File: config.mk
export PLATFORM = asap7
export DESIGN_NAME = l1i_fetch_arbiter_flat
export DESIGN_NICKNAME = d
export VERILOG_FILES = /design/src/rtl/pkg_opengpu.sv /design/src/rtl/l1i_fetch_arbiter_if.sv /design/src/rtl/rr_arbiter.sv /design/src/rtl/l1i_fetch_arbiter.sv /design/src/flat_wrapper.sv
export SDC_FILE = /design/constraint.sdc
export NUM_CORES = 1
export LEC_CHECK = 0
export CAP_MARGIN = 20
export CORE_AREA = 1 1 12 12.2
export CORNER = BC
export CTS_CLUSTER_SIZE = 14
export DETAILED_ROUTE_END_ITERATION = 8
export DIE_AREA = 0 0 13 13.2
export DONT_BUFFER_PORTS = 1
export PLACE_DENSITY = 0.74
export SLEW_MARGIN = 20
export SYNTH_ARGS = -nofsm -noshare
export SYNTH_HDL_FRONTEND = slang
export SYNTH_SLANG_ARGS = --single-unit
File: constraint.sdc
# times in ps, capacitances in fF
create_clock -name clk -period 350 [get_ports clk]
set_input_delay 35 -clock clk [delete_from_list [all_inputs] [get_ports clk]]
set_output_delay 35 -clock clk [all_outputs]
set_load 2 [all_outputs]
File: src/rtl/pkg_opengpu.sv
// pkg_opengpu -- shared constants and types for the L1 instruction fetch path.
//
// Contents:
//    NUM_FETCH_REQ         default number of fetch requesters (warp fetch units)
//    FETCH_TIMEOUT_CYCLES  default cycles allowed from cache acceptance to response
//    ADDR_WIDTH            fetch address width
//    INSTR_WIDTH           instruction width returned by the cache
//    fetch_arb_state_t     arbiter FSM states (ARB, WAIT)

package pkg_opengpu;

   localparam int NUM_FETCH_REQ        = 4;
   localparam int FETCH_TIMEOUT_CYCLES = 256;
   localparam int ADDR_WIDTH           = 32;
   localparam int INSTR_WIDTH          = 32;

   typedef enum logic [0:0] {
      ARB  = 1'b0,
      WAIT = 1'b1
   } fetch_arb_state_t;

endpackage

File: src/rtl/l1i_fetch_arbiter_if.sv
// l1i_fetch_arbiter_if -- request/response bus between the fetch arbiter and
// the L1 instruction cache.
//
// Signals:
//    req_valid   arbiter -> cache  request strobe
//    req_addr    arbiter -> cache  request address
//    ready       cache -> arbiter  cache idle, request accepted when req_valid & ready
//    resp_valid  cache -> arbiter  response strobe
//    resp_hit    cache -> arbiter  response was a hit
//    resp_instr  cache -> arbiter  response instruction
//
// Modports: master (arbiter side), slave (cache side).

interface l1i_fetch_arbiter_if;
   import pkg_opengpu::*;

   logic                   req_valid;
   logic [ADDR_WIDTH-1:0]  req_addr;
   logic                   ready;
   logic                   resp_valid;
   logic                   resp_hit;
   logic [INSTR_WIDTH-1:0] resp_instr;

   modport master (
      output req_valid, req_addr,
      input  ready, resp_valid, resp_hit, resp_instr
   );

   modport slave (
      input  req_valid, req_addr,
      output ready, resp_valid, resp_hit, resp_instr
   );

endinterface

File: src/rtl/rr_arbiter.sv
// rr_arbiter -- purely combinational round-robin pick.
//
// Ports:
//    req    N-bit request vector
//    ptr    index where the search starts (highest priority this cycle)
//    grant  one-hot grant of the first request at or after ptr, wrapping
//    idx    binary index of the granted request
//    any    at least one request present

module rr_arbiter #(
   parameter int N = 4,
   parameter int W = 2
) (
   input  logic [N-1:0] req,
   input  logic [W-1:0] ptr,
   output logic [N-1:0] grant,
   output logic [W-1:0] idx,
   output logic         any
);

   logic [W-1:0] pos;

   // Walk the requesters starting at ptr; the first hit wins and later
   // candidates are masked by 'any'.
   always_comb begin
      grant = '0;
      idx   = '0;
      any   = 1'b0;
      pos   = '0;
      for (int k = 0; k < N; k++) begin
         pos = W'((int'(ptr) + k) % N);
         if (!any && req[pos]) begin
            any        = 1'b1;
            grant[pos] = 1'b1;
            idx        = pos;
         end
      end
   end

endmodule

File: src/rtl/l1i_fetch_arbiter.sv
// l1i_fetch_arbiter -- round-robin arbiter in front of the L1 instruction
// cache with at most one cache request outstanding.
//
// Ports:
//    clk, rst_n         clock; asynchronous active-low reset
//    fetch_req_valid    per-requester fetch request
//    fetch_req_addr     per-requester fetch address
//    fetch_req_ready    one-hot grant (combinational)
//    fetch_flush        per-requester cancel (branch redirect)
//    fetch_resp_valid   one-hot response strobe to the owning requester
//    fetch_resp_instr   response instruction (shared bus)
//    fetch_resp_hit     response was a cache hit
//    ic                 cache bus (l1i_fetch_arbiter_if.master)
//    err_timeout        one-cycle pulse when the cache fails to answer in time
//    stat_grants        per-requester grant counters
//
// Build option: define FETCH_ARB_STATS_EN to implement the stat_grants
// counters; otherwise stat_grants is tied to zero and no counters exist.

module l1i_fetch_arbiter
   import pkg_opengpu::*;
#(
   parameter int NUM_REQ        = NUM_FETCH_REQ,
   parameter int TIMEOUT_CYCLES = FETCH_TIMEOUT_CYCLES
) (
   input  logic                               clk,
   input  logic                               rst_n,
   input  logic [NUM_REQ-1:0]                 fetch_req_valid,
   input  logic [NUM_REQ-1:0][ADDR_WIDTH-1:0] fetch_req_addr,
   output logic [NUM_REQ-1:0]                 fetch_req_ready,
   input  logic [NUM_REQ-1:0]                 fetch_flush,
   output logic [NUM_REQ-1:0]                 fetch_resp_valid,
   output logic [INSTR_WIDTH-1:0]             fetch_resp_instr,
   output logic                               fetch_resp_hit,
   l1i_fetch_arbiter_if.master                ic,
   output logic                               err_timeout,
   output logic [NUM_REQ-1:0][31:0]           stat_grants
);

   localparam int PTR_W = $clog2(NUM_REQ);
   localparam int CNT_W = 16;

   fetch_arb_state_t state_q, state_d;
   logic [PTR_W-1:0] rr_ptr_q, rr_ptr_d;
   logic [PTR_W-1:0] owner_q, owner_d;
   logic             drop_q, drop_d;
   logic [CNT_W-1:0] count_q, count_d;

   logic [NUM_REQ-1:0] eligible;
   logic [NUM_REQ-1:0] win_grant;
   logic [PTR_W-1:0]   win_idx;
   logic               win_any;
   logic [PTR_W-1:0]   next_ptr;

   // A requester being redirected in the same cycle is not worth fetching for.
   assign eligible = fetch_req_valid & ~fetch_flush;

   rr_arbiter #(
      .N (NUM_REQ),
      .W (PTR_W)
   ) u_rr (
      .req   (eligible),
      .ptr   (rr_ptr_q),
      .grant (win_grant),
      .idx   (win_idx),
      .any   (win_any)
   );

   // NUM_REQ need not be a power of two, so wrap explicitly.
   assign next_ptr = (win_idx == PTR_W'(NUM_REQ - 1)) ? '0 : win_idx + PTR_W'(1);

   always_ff @(posedge clk or negedge rst_n) begin
      if (!rst_n) begin
         state_q  <= ARB;
         rr_ptr_q <= '0;
         owner_q  <= '0;
         drop_q   <= 1'b0;
         count_q  <= '0;
      end else begin
         state_q  <= state_d;
         rr_ptr_q <= rr_ptr_d;
         owner_q  <= owner_d;
         drop_q   <= drop_d;
         count_q  <= count_d;
      end
   end

   // Grant outputs are qualified with rst_n so nothing reaches the cache or
   // the requesters while reset is held, even with requests already pending.
   // In WAIT a flush arriving together with the response must suppress it,
   // hence the direct fetch_flush term next to the registered drop flag.
   // A response in the timeout cycle takes priority over the timeout.
   always_comb begin
      state_d          = state_q;
      rr_ptr_d         = rr_ptr_q;
      owner_d          = owner_q;
      drop_d           = drop_q;
      count_d          = count_q;
      ic.req_valid     = 1'b0;
      ic.req_addr      = '0;
      fetch_req_ready  = '0;
      fetch_resp_valid = '0;
      fetch_resp_instr = '0;
      fetch_resp_hit   = 1'b0;
      err_timeout      = 1'b0;
      case (state_q)
         ARB: begin
            if (rst_n && ic.ready && win_any) begin
               ic.req_valid    = 1'b1;
               ic.req_addr     = fetch_req_addr[win_idx];
               fetch_req_ready = win_grant;
               state_d         = WAIT;
               owner_d         = win_idx;
               rr_ptr_d        = next_ptr;
               drop_d          = 1'b0;
               count_d         = '0;
            end
         end
         WAIT: begin
            count_d = count_q + CNT_W'(1);
            if (fetch_flush[owner_q]) begin
               drop_d = 1'b1;
            end
            if (ic.resp_valid) begin
               if (!drop_q && !fetch_flush[owner_q]) begin
                  fetch_resp_valid[owner_q] = 1'b1;
                  fetch_resp_instr          = ic.resp_instr;
                  fetch_resp_hit            = ic.resp_hit;
               end
               state_d = ARB;
            end else if (count_q == CNT_W'(TIMEOUT_CYCLES - 1)) begin
               err_timeout = 1'b1;
               state_d     = ARB;
            end
         end
         default: state_d = ARB;
      endcase
   end

`ifdef FETCH_ARB_STATS_EN
   logic [NUM_REQ-1:0][31:0] stat_q;

   // ic.req_valid is only raised together with ic.ready, so it marks a grant.
   always_ff @(posedge clk or negedge rst_n) begin
      if (!rst_n) begin
         stat_q <= '0;
      end else if (ic.req_valid) begin
         stat_q[win_idx] <= stat_q[win_idx] + 32'd1;
      end
   end

   assign stat_grants = stat_q;
`else
   assign stat_grants = '0;
`endif

endmodule

File: src/flat_wrapper.sv
// flat-port wrapper written by rule: the top's interface ports become plain ports
module l1i_fetch_arbiter_flat import pkg_opengpu::*;
#(
   parameter int NUM_REQ        = NUM_FETCH_REQ,
   parameter int TIMEOUT_CYCLES = FETCH_TIMEOUT_CYCLES
)
  (clk, rst_n, fetch_req_valid, fetch_req_addr, fetch_req_ready, fetch_flush, fetch_resp_valid, fetch_resp_instr, fetch_resp_hit, err_timeout, stat_grants, ic_req_valid, ic_req_addr, ic_ready, ic_resp_valid, ic_resp_hit, ic_resp_instr);
  l1i_fetch_arbiter_if ic_i ();
  input  logic clk;
  input  logic rst_n;
  input  logic [NUM_REQ-1:0] fetch_req_valid;
  input  logic [NUM_REQ-1:0][ADDR_WIDTH-1:0] fetch_req_addr;
  output logic [NUM_REQ-1:0] fetch_req_ready;
  input  logic [NUM_REQ-1:0] fetch_flush;
  output logic [NUM_REQ-1:0] fetch_resp_valid;
  output logic [INSTR_WIDTH-1:0] fetch_resp_instr;
  output logic fetch_resp_hit;
  output logic err_timeout;
  output logic [NUM_REQ-1:0][31:0] stat_grants;
  output wire logic [$bits(ic_i.req_valid)-1:0] ic_req_valid;
  output wire logic [$bits(ic_i.req_addr)-1:0] ic_req_addr;
  input wire logic [$bits(ic_i.ready)-1:0] ic_ready;
  input wire logic [$bits(ic_i.resp_valid)-1:0] ic_resp_valid;
  input wire logic [$bits(ic_i.resp_hit)-1:0] ic_resp_hit;
  input wire logic [$bits(ic_i.resp_instr)-1:0] ic_resp_instr;
  assign ic_req_valid = ic_i.req_valid;
  assign ic_req_addr = ic_i.req_addr;
  assign ic_i.ready = ic_ready;
  assign ic_i.resp_valid = ic_resp_valid;
  assign ic_i.resp_hit = ic_resp_hit;
  assign ic_i.resp_instr = ic_resp_instr;
  l1i_fetch_arbiter #(.NUM_REQ(NUM_REQ), .TIMEOUT_CYCLES(TIMEOUT_CYCLES)) u_core (.clk(clk), .rst_n(rst_n), .fetch_req_valid(fetch_req_valid), .fetch_req_addr(fetch_req_addr), .fetch_req_ready(fetch_req_ready), .fetch_flush(fetch_flush), .fetch_resp_valid(fetch_resp_valid), .fetch_resp_instr(fetch_resp_instr), .fetch_resp_hit(fetch_resp_hit), .ic(ic_i), .err_timeout(err_timeout), .stat_grants(stat_grants));
endmodule
File: asap7_excerpts/config.mk
# Excerpt of asap7/config.mk
# The design's config.mk overrides what is set with ?=.
export DONT_USE_CELLS          = *x1p*_ASAP7* *xp*_ASAP7*
export DONT_USE_CELLS          += SDF* ICG*
export IO_PLACER_H             ?= M4
export IO_PLACER_V             ?= M5
export PLACE_DENSITY ?= 0.60
export MIN_ROUTING_LAYER       ?= M2
export MIN_CLK_ROUTING_LAYER   ?= M4
export MAX_ROUTING_LAYER       ?= M7
File: asap7_excerpts/tech.lef
# Excerpt of asap7/lef/asap7_tech_1x_201209.lef
LAYER M1
  TYPE ROUTING ;
  DIRECTION VERTICAL ;
  PITCH 0.036 ;
  WIDTH 0.018 ;
END M1
LAYER M2
  TYPE ROUTING ;
  DIRECTION HORIZONTAL ;
  WIDTH 0.018 ;
  PITCH 0.045 0.036 ;
END M2
LAYER M3
  TYPE ROUTING ;
  DIRECTION VERTICAL ;
  PITCH 0.036 ;
  WIDTH 0.018 ;
END M3
LAYER M4
  TYPE ROUTING ;
  DIRECTION HORIZONTAL ;
  PITCH 0.048 ;
  WIDTH 0.024 ;
END M4
LAYER M5
  TYPE ROUTING ;
  DIRECTION VERTICAL ;
  PITCH 0.048 ;
  WIDTH 0.024 ;
END M5
LAYER M6
  TYPE ROUTING ;
  DIRECTION HORIZONTAL ;
  PITCH 0.064 ;
  WIDTH 0.032 ;
END M6
LAYER M7
  TYPE ROUTING ;
  DIRECTION VERTICAL ;
  PITCH 0.064 ;
  WIDTH 0.032 ;
  TYPE ROUTING ;
  DIRECTION VERTICAL ;
END M7
# Excerpt of asap7/lef/asap7sc7p5t_28_R_1x_220121a.lef
SITE asap7sc7p5t
  CLASS CORE ;
  SIZE 0.054 BY 0.270 ;
END asap7sc7p5t
File: asap7_excerpts/setRC.tcl
# Excerpt of asap7/setRC.tcl
# Resistance in kohm and capacitance in fF, per um of wire. Final timing uses extracted values instead.
set_layer_rc -layer M2 -resistance 4.62311E-02 -capacitance 1.84542E-01
set_layer_rc -layer M3 -resistance 3.63251E-02 -capacitance 1.53955E-01
set_layer_rc -layer M4 -resistance 2.03083E-02 -capacitance 1.89434E-01
set_layer_rc -layer M5 -resistance 1.93005E-02 -capacitance 1.71593E-01
set_layer_rc -layer M6 -resistance 1.18619E-02 -capacitance 1.76146E-01
set_layer_rc -layer M7 -resistance 1.25311E-02 -capacitance 1.47030E-01
set_wire_rc -signal -resistance 3.23151E-02 -capacitance 1.73323E-01
set_wire_rc -clock -resistance 5.13971E-02 -capacitance 1.44549E-01
File: asap7_excerpts/cells.lib
/* An excerpt, not the whole library; the values are those that the flow read. It holds, for a
   selection of cell families, the type with the most instances after synthesis of the first run.
   Some cells of the worst setup path after synthesis of the first run are included. Some of that
   path's arcs have their delay table, in full. Further tables are examples, with their first few
   index points only. Units and nominal conditions, the same in each file, are given once. Other
   cells, attributes and tables are omitted. */
/* asap7/lib/NLDM/asap7sc7p5t_INVBUF_RVT_FF_nldm_220122.lib.gz */
library (asap7sc7p5t_INVBUF_RVT_FF_nldm_211120) {
  delay_model : table_lookup;
  capacitive_load_unit (1,ff);
  leakage_power_unit : "1pW";
  time_unit : "1ps";
  voltage_unit : "1V";
  input_threshold_pct_fall : 50;
  input_threshold_pct_rise : 50;
  nom_temperature : 0;
  nom_voltage : 0.77;
  output_threshold_pct_fall : 50;
  output_threshold_pct_rise : 50;
  slew_lower_threshold_pct_fall : 10;
  slew_lower_threshold_pct_rise : 10;
  slew_upper_threshold_pct_fall : 90;
  slew_upper_threshold_pct_rise : 90;
  operating_conditions (PVT_0P77V_0C) {
    process : 1;
    temperature : 0;
    voltage : 0.77;
  }
  lu_table_template (delay_template_7x7_x1) {
    variable_1 : input_net_transition;
    variable_2 : total_output_net_capacitance;
  }
  power_lut_template (power_template_7x7_x1) {
    variable_1 : input_transition_time;
    variable_2 : total_output_net_capacitance;
  }
  cell (BUFx2_ASAP7_75t_R) {
    area : 0.0729;
    leakage_power () {
      value : 86.9786;
    }
    pin (Y) {
      direction : output;
      function : "A";
      internal_power () {
        related_pin : "A";
        rise_power (power_template_7x7_x1) {
          index_1 ("5, 10, 20");
          index_2 ("1.44, 2.88, 5.76");
          values ( \
            "0.225307, 0.235589, 0.246502", \
            "0.218563, 0.227516, 0.237905", \
            "0.212837, 0.219092, 0.224657" \
          );
        }
      }
    }
    pin (A) {
      direction : input;
      capacitance : 0.577042;
    }
  }
  cell (INVx1_ASAP7_75t_R) {
    area : 0.04374;
    pin (Y) {
      direction : output;
      function : "!A";
      timing () {
        related_pin : "A";
        timing_sense : negative_unate;
        timing_type : combinational;
        cell_fall (delay_template_7x7_x1) {
          index_1 ("5, 10, 20, 40, 80, 160, 320");
          index_2 ("0.72, 1.44, 2.88, 5.76, 11.52, 23.04, 46.08");
          values ( \
            "4.69356, 6.37879, 9.72935, 16.3992, 29.7051, 56.2699, 109.458", \
            "5.91043, 7.93671, 11.3697, 17.9746, 31.2557, 57.8164, 110.967", \
            "7.4414, 10.1602, 14.3589, 21.2492, 34.4354, 61.0358, 114.182", \
            "9.35102, 13.0167, 18.6943, 27.2499, 40.9069, 67.4718, 120.526", \
            "11.6061, 16.525, 24.021, 35.6269, 53.035, 80.1167, 133.667", \
            "14.0438, 20.6049, 30.6629, 45.8437, 69.4384, 104.651, 159.314", \
            "15.9662, 24.7547, 38.2493, 58.9832, 90.5531, 137.12, 207.424" \
          );
        }
      }
    }
    pin (A) {
      direction : input;
      capacitance : 0.683716;
    }
  }
}
/* asap7/lib/NLDM/asap7sc7p5t_OA_RVT_FF_nldm_211120.lib.gz */
library (asap7sc7p5t_OA_RVT_FF_nldm_211120) {
  lu_table_template (delay_template_7x7_x1) {
    variable_1 : input_net_transition;
    variable_2 : total_output_net_capacitance;
  }
  cell (OA211x2_ASAP7_75t_R) {
    area : 0.11664;
    leakage_power () {
      value : 109.87;
    }
    pin (Y) {
      direction : output;
      function : "(A1 * B * C) + (A2 * B * C)";
    }
    pin (A1) {
      direction : input;
      capacitance : 0.541166;
    }
    pin (A2) {
      direction : input;
      capacitance : 0.570419;
    }
    pin (B) {
      direction : input;
      capacitance : 0.437017;
    }
    pin (C) {
      direction : input;
      capacitance : 0.447261;
    }
  }
  cell (OAI21x1_ASAP7_75t_R) {
    area : 0.11664;
    pin (Y) {
      direction : output;
      function : "(!A1 * !A2) + (!B)";
      timing () {
        related_pin : "A2";
        timing_sense : negative_unate;
        timing_type : combinational;
        cell_fall (delay_template_7x7_x1) {
          index_1 ("5, 10, 20, 40, 80, 160, 320");
          index_2 ("0.72, 1.44, 2.88, 5.76, 11.52, 23.04, 46.08");
          values ( \
            "6.1407, 7.62529, 10.5357, 16.291, 27.7669, 50.6991, 96.5487", \
            "7.03989, 8.62288, 11.5487, 17.3292, 28.7951, 51.7664, 97.5718", \
            "8.36556, 10.1542, 13.3661, 19.3591, 30.8321, 53.7934, 99.5353", \
            "10.1684, 12.3779, 16.1787, 22.8269, 34.9538, 57.8568, 103.512", \
            "12.2802, 15.118, 19.957, 28.0669, 41.8763, 65.9036, 111.606", \
            "14.4928, 18.3007, 24.6923, 35.2034, 52.0272, 79.6169, 127.832", \
            "16.2646, 21.3055, 29.7408, 43.5864, 65.4117, 99.0525, 155.253" \
          );
        }
      }
    }
    pin (A1) {
      direction : input;
      capacitance : 1.23921;
    }
    pin (A2) {
      direction : input;
      capacitance : 1.07892;
    }
    pin (B) {
      direction : input;
      capacitance : 1.37889;
    }
  }
}
/* asap7/lib/NLDM/asap7sc7p5t_SIMPLE_RVT_FF_nldm_211120.lib.gz */
library (asap7sc7p5t_SIMPLE_RVT_FF_nldm_250407) {
  cell (AND2x2_ASAP7_75t_R) {
    area : 0.08748;
    cell_leakage_power : 91.3895;
    leakage_power () {
      value : 91.3895;
    }
    pin (Y) {
      direction : output;
      function : "(A * B)";
    }
    pin (A) {
      direction : input;
      capacitance : 0.565527;
    }
    pin (B) {
      direction : input;
      capacitance : 0.577011;
    }
  }
}
Word-level counts from Yosys, hierarchy flattened
Index checks and enable logic that the tools add are counted.
{ "op_classes": {"add_sub_neg": 5, "n_mul": 0, "div": 0, "magnitude_cmp": 11, "n_eq_ne": 4, "n_shift": 0, "mux": 61, "bitwise_logic": 6, "reduce_logical": 18} }
{ "ops": {"columns": ["op", "n"], "rows": [
  ["$mux W32", 6],
  ["$bmux W32 S2", 1],
  ["$mux W4", 9],
  ["$pmux W16 S2", 1],
  ["$mux W1", 26],
  ["$lt A2 B3 Y1 const B", 6],
  ["$add A16 B1 Y16 const B", 1],
  ["$eq A16 B8 Y1 const B", 1],
  ["$mux W16", 1],
  ["$or A4 B4 Y4", 3],
  ["$logic_and A1 B1 Y1", 11],
  ["$bmux W1 S2", 5],
  ["$demux W1 S2", 5],
  ["$ge A2 B1 Y1 const B", 5],
  ["$mux W2", 5],
  ["$logic_not A1 Y1", 5],
  ["$add A2 B1 Y2 const B", 2],
  ["$add A2 B2 Y2 const B", 2],
  ["$and A4 B4 Y4", 1],
  ["$not A4 Y4", 1],
  ["$pmux W1 S2", 2],
  ["$reduce_and A2 Y1", 2],
  ["$eq A2 B2 Y1 const B", 1],
  ["$ne A2 B1 Y1 const B", 1],
  ["other kinds (2)", 2]
]} }
{ "word_totals": {"ff_bits": 22, "latch_bits": 0, "ramBits": 0, "mem_bits_ro": 0, "output_inout_bits": 203, "word_cells": 110, "mem_count": 0} }

Depth between registers and ports, before layout
Gate-level depths: netlist of the first run.
{ "depth": {"word_depth": 18, "mapped_depth": 9, "depth_no_buf": 7} }

Hierarchy
From an unflattened synthesis of the first run, not the netlist that was laid out.
{ "unflattened": {"hier_cells": 595, "area_unflattened_um2": 56.672} }
{ "by_module_without_submodules": {"columns": ["module", "instances", "cells_per_inst", "area_per_inst_um2", "seq_area_each_um2"], "rows": [
  ["l1i_fetch_arbiter", 1, 562, 53.027, 8.340],
  ["rr_arbiter", 1, 33, 3.645, 0.000]
]} }

Worst setup path after synthesis of the first run
No wires, ideal clock.
{ "synth_path": {"path_kind": "reg2out", "from": "reg u_core.rr_ptr_q[0]", "to": "out ic_req_addr[23]", "arrival_time_ps": 211.2, "required_ps": 315.0, "path_slack_ps": 103.8, "stages_incl_launch_ff": 10, "path_buffers": 3, "cell_sequence": "DFFASRHQNx1 BUFx2 INVx1 OR3x1 AOI22x1 OAI21x1 BUFx2 BUFx2 AO21x1 OA211x2"} }
{ "synth_via": {"elab_chain_len": 16, "word_cells_on_any_way": 30} }
{ "synth_rtl": {"columns": ["item", "line_no", "text"], "rows": [
  ["start: declaration", "l1i_fetch_arbiter.sv:44", "logic [PTR_W-1:0] rr_ptr_q, rr_ptr_d;"],
  ["start signal: assignment", "l1i_fetch_arbiter.sv:81", "rr_ptr_q <= rr_ptr_d;"],
  ["branches (longest 14 deep; another with $add A2 B1 Y2)", null, null],
  ["$mux W32 *", "l1i_fetch_arbiter.sv:108", "if (rst_n && ic.ready && win_any) begin"],
  ["$mux W32 *", "l1i_fetch_arbiter.sv:106", "case (state_q)"],
  ["end: declaration", "flat_wrapper.sv:21", "output wire logic [$bits(ic_i.req_addr)-1:0] ic_req_addr;"]
]} }
Every way passes the cells marked *. The select of a mux whose other input is x is not followed.

Worst setup path in the final report of the first run
{ "layout_path": {"from": "reg u_core.rr_ptr_q[0]", "to": "out ic_req_addr[26]"} }
The elaborated chain is that of the path after synthesis.

The excerpt's cells in the synthesized netlist of the first run
{ "synth_cells_by_type": {"columns": ["cell_type", "n", "area_um2"], "rows": [
  ["BUFx2", 170, 12.393],
  ["OA211x2", 69, 8.048],
  ["AND2x2", 66, 5.774],
  ["INVx1", 20, 0.875],
  ["OAI21x1", 16, 1.866],
  ["types not in the excerpt (25)", 172, 24.567],
  ["all cells", 513, 53.523]
]} }

Cell delays on the worst setup path before layout of the first run
No wires, ideal clock.
{ "synth_launch": {"path_kind": "reg2out", "launch_clock_arrival_ps": 0.0} }
{ "synth_path_arcs": {"columns": ["cell_type", "arc", "edge_in_out", "in_slew_ps", "load_fF", "arc_delay_ps"], "rows": [
  ["DFFASRHQNx1", "CLK to QN", "rise to rise", 0.0, 0.58, 34.7],
  ["BUFx2", "A to Y", "rise to rise", 12.5, 5.34, 20.8],
  ["INVx1", "A to Y", "rise to fall", 18.8, 1.92, 11.3],
  ["OR3x1", "A to Y", "fall to fall", 13.9, 1.18, 22.0],
  ["AOI22x1", "A1 to Y", "fall to rise", 10.9, 4.52, 20.5],
  ["OAI21x1", "A2 to Y", "rise to fall", 33.8, 2.31, 13.9],
  ["BUFx2", "A to Y", "fall to fall", 18.7, 5.16, 23.0],
  ["BUFx2", "A to Y", "fall to fall", 16.0, 6.81, 24.2],
  ["AO21x1", "A2 to Y", "fall to fall", 19.9, 0.57, 17.0],
  ["OA211x2", "A2 to Y", "fall to fall", 6.7, 2.00, 23.8]
]} }
{ "synth_capture": {"arrival_time_ps": 211.2, "required_ps": 315.0, "path_slack_ps": 103.8} }

==> results of run 1 <==
[where the power goes]
part / total (mW) / internal (mW) / leakage, nW / switching [mW]
clock network: 0.0535 / 0.0222 / 0.277 / 0.0313
logic: 0.362 / 0.162 / 24.0 / 0.200
registers: 0.111 / 0.0858 / 2.31 / 0.0254
total: 0.527 / 0.270 / 26.6 / 0.257
[layer usage]
| metal | share of wire (%) | routed length (µm) |
|---|---|---|
| M2 | 23 | 372 |
| M3 | 42 | 673 |
| M4 | 24 | 394 |
| M5 | 11 | 173 |
| M6 | 0 | 0 |
| M7 | 0 | 0 |
[cell families after synthesis]
kind of cell | after synthesis | synth area share [%]
buffers and inverters | 190 | 24.79
AOI/OAI and AO/OA | 169 | 36.86
and+or+nand+nor | 122 | 20.21
DFF | 22 | 15.58
xor gates and xnor gates | 8 | 2.397
other | 2 | 0.1634
[worst reg2reg max path, delay by kind of cell, from the launching register on]
| family | cells | stage delay (ps) |
|---|---|---|
| simple gates | 4 | 151 |
| flops | 1 | 58 |
| compound gates | 2 | 44 |
[worst paths after layout]
kind                                          from                 end  slack [ps]  cells past startpoint
worst max-delay path            u_core.rr_ptr_q[0]     ic_req_addr[26]          19                      6
worst min-delay path                         rst_n  u_core.count_q[11]           4                      1
worst max register to register   u_core.count_q[0]  u_core.count_q[15]          94                      6
worst min register to register   u_core.count_q[7]   u_core.count_q[7]          43                      1
max in group asynchronous                    rst_n  u_core.count_q[10]         332                      1
min in group clk                     ic_resp_valid      u_core.state_q          11                      3
[through the flow]
step,total power [mW],instance area (µm²),setup WS [ps],hold WS (ps),util (%)
after CTS,0.5223,51.66,24.83,4.421,42.57
after detailed placement,0.4669,51.13,70.95,19.10,42.14
after global routing,0.5452,51.66,11.41,4.011,42.57
final,0.5271,51.66,19.03,3.839,42.57
after global placement,0.4619,51.13,76.36,19.18,42.14
after floorplan,0.4786,60.00,103.8,18.10,-
[what timing repair did]
item	in CTS	in global routing
resized for setup	0	0
hold buffers	2	0
endpoints found under the setup margin	0	0
hold endpoints to repair	23	0
[synthesized netlist by cell type (all sizes together)]
master,count,area share (%)
AND2,66,11
AND3,13,2.1
AND4,2,0.38
AND5,1,0.22
AO21,39,6.4
AO22,2,0.49
AO221,33,9.0
AO32,1,0.22
AO33,1,0.27
AOI21,1,0.22
AOI211,1,0.33
AOI22,1,0.27
AOI221,1,0.38
BUF,170,23
DFFASRHQN,22,16
INV,20,1.6
NAND2,8,1.3
NOR2,7,1.1
OA21,4,0.76
OA211,69,15
OAI21,16,3.5
OR2,3,0.49
OR3,18,2.9
OR4,3,0.60
OR5,1,0.22
TIEHI,1,0.082
TIELO,1,0.082
XNOR2,8,2.4
[registers in the layout, indices dropped and copies added (netlist names)]
register / flops
u_core.drop_q: 1
u_core.rr_ptr_q: 2
u_core.owner_q: 2
u_core.count_q: 16
u_core.state_q: 1
[final cells by class]
cell class                 count  share of cell area [%]
tie                          150                   12.70
multi-input combinational    299                   61.61
clock inverter                 1                  0.1411
sequential                    22                   16.14
clock buffer                   3                  0.5927
inverter                      20                   1.693
timing repair buffer          13                   2.484
tap                           82                   4.629
==> flow_summary.yaml, run 1 <==
global_routing:
  busiest_layer: "M3"
  use_m2_pct: 17.41
  grtUsagem3_pct: 18.54
  grt_usage_pct: 10.30
  grt_overflow_total: 0
  grt_pass1_vias: 4335
  grt_max_degree: 66
  use_m4_pct: 9.882
  grt_pass1_wl_um: 2278
drt:
  drtAntennaViolNets: 0
  wl_per_cell_um: 2.732
  first_iter_violations: 169
  drc: 0
  via_count: 4688
  vias_per_cell: 7.946
  drt-total-wl_um: 1612
  drt_pass1_iterations: 5
pwr:
  irDropWorstVdd_mv: 4.643
  powerDensity_nw_per_um2: 10200
  leakagePower_nw: 26.58
timing:
  relSlewSlack_pct: 62.69
  rsz0062_at_grt: "false"
  finalHoldViolations: 0
  clock_skew_ps: 3.056
  timing.fmax_mhz: 3021
  drv_slew: 0
  period_needed_ps: 331.0
  final-setup-viol-count: 0
  fin_tns_setup_ps: 0
  tightest_slew_ps: 119.4
  timing.final.crit_share_pct: 94.56
placed_design:
  gp_congestion: 0.6535
  dpl.cell_count: 584
  portBuffers: 0
  hpwl_um: 1309
layout:
  fillers: 640
  multi_input_area_um2: 31.83
  antenna_cells: 0
  final_common_cell: "TIELOx1"
  drive_above_1_share_pct: 33.46
  fin_cells: 590
  nNetsFinal: 682
  area_delta_synth_final_pct: -3.487
  final-seq-area_um2: 8.340
  final_cell_mix: "128 x TIELOx1, 69 x OA211x2, 66 x AND2x2"
yosys:
  ys_seq_area_share_pct: 15.58
  avgSynthCellArea_um2: 0.1043
  ys_ff_latch: 22
  synth.distinct_cells: 30
  netlist_instances: 513
  synth_area_um2: 53.52
  synth_warnings: 1
worst_setup_path:
  cp_common_cell: "OA211x2"
  path_class: "flop to output pin"
  critPathMaxStageDelay_ps: 61
  critPathMaxFanout: 65
  worst_path_max_delay_cell: "DFFASRHQNx1"
  critPathLaunchType: "flop"
  cp.arrival_ps: 296
  crit_path_end_kind: "output pin"
  crit_family: "compound AO/OA/AOI/OAI gates"
  cp_num_buf_inv: 1
  critPathRequiredTime_ps: 315
  path_cells: "AO32x1, NAND2x1, BUFx3, OA211x2, AO21x1, OA211x2"
outcome:
  status: "finished, final reports clean"
clock_tree:
  cts_htree_levels: 1
  cts_root_buf: "BUFx4"
  cts_setup_buffers: 0
  tritoncts: "done"
  path_clk_slew_ps: 20
  cts.sinks: 22
  cts_buffers: 3
  clockBufferDepth: 2
  insertion_delay_ps: 41
floorplan:
  dieHeight_um: 13.20
  rows: 41
  core_area_um2: 121.3
  die_area_um2: 171.6
  ios: 376
  die_w_um: 13
  initial_utilization_pct: 44.11
min_path:
  hold_class: "input pin to async pin"
flow_run:
  max_cap_viol_count: 0
No activity file was read; power rests on OpenSTA's default activity.
==> run 2, diff against run 1 <==
--- a/config.mk
+++ b/config.mk
@@ -13,6 +13,7 @@
 export DIE_AREA = 0 0 13 13.2
 export DONT_BUFFER_PORTS = 1
 export PLACE_DENSITY = 0.74
+export SETUP_SLACK_MARGIN = 20.0
 export SLEW_MARGIN = 20
 export SYNTH_ARGS = -nofsm -noshare
 export SYNTH_HDL_FRONTEND = slang
==> constraint.sdc (replaced) <==
# times in ps, capacitances in fF
create_clock -name clk -period 350 [get_ports clk]
set_input_delay 35 -clock clk [delete_from_list [all_inputs] [get_ports clk]]
set_output_delay 35 -clock clk [all_outputs]
set_load 10 [all_outputs]
==> run 2 against run 1 <==
Global-route usage rose by 0.10 points; largest cell class unchanged; sequential share of layout area fell by 0.086 points; non-clock buffer count rose by 2; clock power rose by 16%; utilization rose by 0.23 points; critical path depth did not move; critical endpoint is now ic_req_addr[30]; combinational power rose by 41%.
==> flow_summary.yaml, run 2 (synthesis results as in run 1) <==
layout:
  regMostFlops: "u_core.count_q"
  largest_register_ffs: 16
  nNetsFinal: 684
  drive_above_1_share_pct: 33.92
  final_cell_mix: "128 x TIELOx1, 69 x OA211x2, 66 x AND2x2"
  fillers: 602
  final-seq-area_um2: 8.340
  final_common_cell: "TIELOx1"
  multi_input_area_um2: 31.83
  area_delta_synth_final_pct: -2.969
  reg.largest.list: "u_core.count_q (16), u_core.owner_q (2), u_core.rr_ptr_q (2)"
  antenna_cells: 0
drt:
  dr_wl_m4_um: 374
  wl_m2_um: 382
  m3_length_um: 661
  drt_pass1_iterations: 5
  drc: 0
  drt-total-wl_um: 1598
  wl_per_cell_um: 2.699
  drtAntennaViolNets: 0
  vias_per_cell: 7.872
  via_count: 4660
  first_iter_violations: 159
timing:
  timing.fmax_mhz: 2913
  finalHoldViolations: 0
  whs_ps: 3.200
  tightest_slew_ps: 128.6
  final-setup-viol-count: 0
  period_needed_ps: 343.3
  clock_skew_ps: 1.915
  rsz0062_at_grt: "false"
  worst_slack_ps: 6.692
  relSlewSlack_pct: 59.81
  drv_slew: 0
  fin_tns_setup_ps: 0
  timing.final.crit_share_pct: 98.09
clock_tree:
  insertion_delay_ps: 39
  cts_buffers: 3
  clockBufferDepth: 2
  cts_htree_levels: 1
  cts_root_buf: "BUFx4"
  cts.sinks: 22
  tritoncts: "done"
  path_clk_slew_ps: 18
floorplan:
  core_area_um2: 121.3
  initial_utilization_pct: 44.11
  die_w_um: 13
  dieHeight_um: 13.20
  ios: 376
  die_area_um2: 171.6
  rows: 41
flow_run:
  max_cap_viol_count: 0
pwr:
  irDropWorstVdd_mv: 4.936
  powerDensity_nw_per_um2: 13180
  leakagePower_nw: 26.81
global_routing:
  grt_overflow_total: 0
  grt_usage_pct: 10.40
  grt_pass1_vias: 4424
  grt_max_degree: 66
  grt_pass1_wl_um: 2331
worst_setup_path:
  critPathRequiredTime_ps: 315
  crit_path_end_kind: "output pin"
  worstReg2RegStart: "u_core.rr_ptr_q[0]"
  startpoint: "u_core.rr_ptr_q[0]"
  critPathLaunchType: "flop"
  path_class: "flop to output pin"
  cp.arrival_ps: 308
  critPathMaxFanout: 65
placed_design:
  gp_congestion: 0.6548
  hpwl_um: 1320
  portBuffers: 0
  dp_slack_ps: 59.32
outcome:
  status: "finished, final reports clean"
min_path:
  hold_class: "input pin to async pin"
==> run 2: worst paths after layout <==
check	endpoint	slack [ps]	depth (start not counted)
setup / recovery	ic_req_addr[30]	7	6
hold / removal	u_core.count_q[8]	3	1
setup reg to reg	u_core.rr_ptr_q[1]	95	6
hold reg to reg	u_core.count_q[7]	44	1
max in group asynchronous	u_core.drop_q	331	1
min in group clk	u_core.state_q	4	2
==> run 2: routing by layer <==
layer	part of all wire (%)	track usage [%]
M7	0	0
M6	0	0
M5	11	5.658
M4	23	9.151
M3	41	18.89
M2	24	18.23
==> run 2: per-stage QoR <==
step	total power [mW]	std cells	utilization [%]	area, µm²
floorplan	0.6277	661	-	60.00
global placement	0.6117	585	42.16	51.16
detailed placement	0.6132	585	42.16	51.16
CTS	0.6767	590	42.62	51.72
global route	0.7041	592	42.80	51.93
finish	0.6845	592	42.80	51.93
==> run 2: area by class of cell <==
class / count / share of cell area, %
multi-input cells: 299 / 61.29
flip-flops and latches: 22 / 16.06
tie cells: 150 / 12.63
well taps: 82 / 4.604
repair buffers: 15 / 2.779
inverters: 20 / 1.713
clock buffers: 4 / 0.9264
==> run 2: critical path, stage by stage (launching register included) <==
cell and delay [ps]:
DFFASRHQNx1 56, AO32x1 26, NAND2x1 11, BUFx4f 26
OA211x2 60, AO21x1 17, OA211x2 35
==> run 2: power breakdown <==
group          switching, mW  total [mW]  internal (mW)
registers             0.0266       0.113         0.0859
logic                  0.346       0.510          0.164
clock network         0.0283      0.0618         0.0334
total                  0.401       0.684          0.283
==> run 2: repair_timing <==
item                                    4_1_cts  5_1_grt
setup buffers                                 0        2
endpoints found under the hold margin        22        0
endpoints found under the setup margin        0       55
resized for setup                             0        3
hold buffers                                  1        0
==> run 3, diff against run 2 <==
==> constraint.sdc (replaced) <==
# times in ps, capacitances in fF
create_clock -name clk -period 410 [get_ports clk]
set_input_delay 41 -clock clk [delete_from_list [all_inputs] [get_ports clk]]
set_output_delay 41 -clock clk [all_outputs]
set_load 10 [all_outputs]
==> run 3 against run 2 <==
Non-clock buffer count down 5; cell area down 1.2%; power down 17%; sequential cell count unchanged; setup slack better by 49 ps; register-to-register slack better by 22 ps; global-route usage about the same; via count up 0.15%; sequential share of layout area up 0.20 points; clock-buffer cell count down 1.
==> flow_summary.yaml, run 3 (synthesis results as in run 1) <==
worst_setup_path:
  path_class: "flop to output pin"
  crit_path_end_kind: "output pin"
  cp.arrival_ps: 313
  path_cells: "INVx1, OR3x1, AOI22x1, BUFx3, OR2x2, AO221x1, OA211x2"
  r2r_cells: 7
  critPathLaunchType: "flop"
  critPathRequiredTime_ps: 369
  worst_path_max_delay_cell: "DFFASRHQNx1"
  critical_path_cell_count: 7
  crit_family: "compound AO/OA/AOI/OAI gates"
  cp_num_buf_inv: 2
  critPathMaxFanout: 33
  critPathMaxStageDelay_ps: 60
floorplan:
  die_area_um2: 171.6
  core_area_um2: 121.3
  die_w_um: 13
  dieHeight_um: 13.20
  initial_utilization_pct: 44.11
  rows: 41
  ios: 376
timing:
  period_needed_ps: 354.2
  timing.final.crit_share_pct: 86.40
  tightest_slew_ps: 166.6
  rsz0062_at_grt: "false"
  whs_ps: 6.986
  relSlewSlack_pct: 47.93
  drv_slew: 0
  clock_skew_ps: 1.861
  fin_tns_setup_ps: 0
  final-setup-viol-count: 0
  timing.fmax_mhz: 2823
  finalHoldViolations: 0
clock_tree:
  tritoncts: "done"
  insertion_delay_ps: 40
  cts_buffers: 3
  path_clk_slew_ps: 19
  cts_root_buf: "BUFx4"
  cts_htree_levels: 1
  cts.sinks: 22
  clockBufferDepth: 2
drt:
  via_count: 4667
  drc: 0
  first_iter_violations: 171
  wl_per_cell_um: 2.722
  vias_per_cell: 7.951
  drt-total-wl_um: 1598
  drt_pass1_iterations: 4
  drtAntennaViolNets: 0
pwr:
  pwr-share-clk_pct: 8.1
  total_power_uw: 571.3
  p_int_uw: 228.6
  comb_power_share_pct: 75.3
  swShare_pct: 59.98
  leakagePower_nw: 26.20
  powerDensity_nw_per_um2: 11140
  switching_power_uw: 342.7
  p_seq_share_pct: 16.7
  irDropWorstVdd_mv: 5.062
layout:
  final_cell_mix: "128 x TIELOx1, 69 x OA211x2, 66 x AND2x2"
  largest_register_ffs: 16
  final_common_cell: "TIELOx1"
  drive_above_1_share_pct: 33.07
  regMostFlops: "u_core.count_q"
  area_delta_synth_final_pct: -4.168
  reg.largest.list: "u_core.count_q (16), u_core.owner_q (2), u_core.rr_ptr_q (2)"
  antenna_cells: 0
  nNetsFinal: 679
global_routing:
  grt_usage_pct: 10.42
  grt_pass1_vias: 4300
  grt_max_degree: 68
  grt_overflow_total: 0
  grt_pass1_wl_um: 2306
flow_run:
  max_cap_viol_count: 0
min_path:
  min_path_cells: 2
  hold_class: "input pin to flop"
placed_design:
  hpwl_um: 1297
  portBuffers: 0
  gp_congestion: 0.6499
outcome:
  status: "finished, final reports clean"
## run 3: changes by cell type in the layout (fill, tap and decap cells not counted), sizes merged
cell and change:
BUF -6, INV +1
## run 3: worst paths after layout
| path | from | end | slack (ps) |
|---|---|---|---|
| max | u_core.rr_ptr_q[0] | ic_req_addr[30] | 56 |
| min | ic_resp_valid | u_core.state_q | 7 |
| max reg2reg | u_core.rr_ptr_q[0] | u_core.rr_ptr_q[1] | 117 |
| min reg2reg | u_core.count_q[7] | u_core.count_q[7] | 45 |
| max in group asynchronous | rst_n | u_core.state_q | 384 |
| min in group asynchronous | rst_n | u_core.rr_ptr_q[1] | 7 |
## run 3: repair_timing
action,CTS,global route
setup buffers,0,0
hold buffers,1,0
resized for setup,0,0
hold endpoints to repair,22,0
## run 3: layer usage
layer  GRT usage [%]  wire length [µm]
M6                 0                 0
M2             18.46               360
M5             6.483               185
M3             17.97               649
M4             9.434               403
M7                 0                 0
## run 3: metrics by stage
step / setup WS, ps / cell area, µm² / util [%] / std cells
CTS: 59.42 / 51.29 / 42.27 / 587
finish: 55.77 / 51.29 / 42.27 / 587
detailed placement: 103.8 / 50.84 / 41.90 / 582
global route: 43.18 / 51.29 / 42.27 / 587
floorplan: 142.3 / 60.00 / - / 661
global placement: 107.3 / 50.84 / 41.90 / 582
## run 3: area by class of cell
type                            count  area [µm²]
Fill cell                         638       70.06
Multi-Input combinational cell    299       31.83
Sequential cell                    22       8.340
Tie cell                          150       6.561
Tap cell                           82       2.391
Timing Repair Buffer               10      0.9185
Inverter                           20      0.8748
Clock buffer                        3      0.3062
Clock inverter                      1     0.07290
## run 3: worst reg2reg max path, delay by kind of cell (launching register included)
family                 cells  stage delay [ps]
AOI/OAI and AO/OA          2               30
and+or+nand+nor            3              147
DFF                        1               60
buffers and inverters      2               49
## run 3: power by group through the flow
stage	clock network, mW	registers, mW	logic, mW
2_1_floorplan	0	0.0908	0.445
3_3_place_gp	0	0.0961	0.421
3_5_place_dp	0	0.0967	0.423
4_1_cts	0.0464	0.0949	0.426
5_1_grt	0.0486	0.0967	0.443
6_report	0.0460	0.0953	0.430
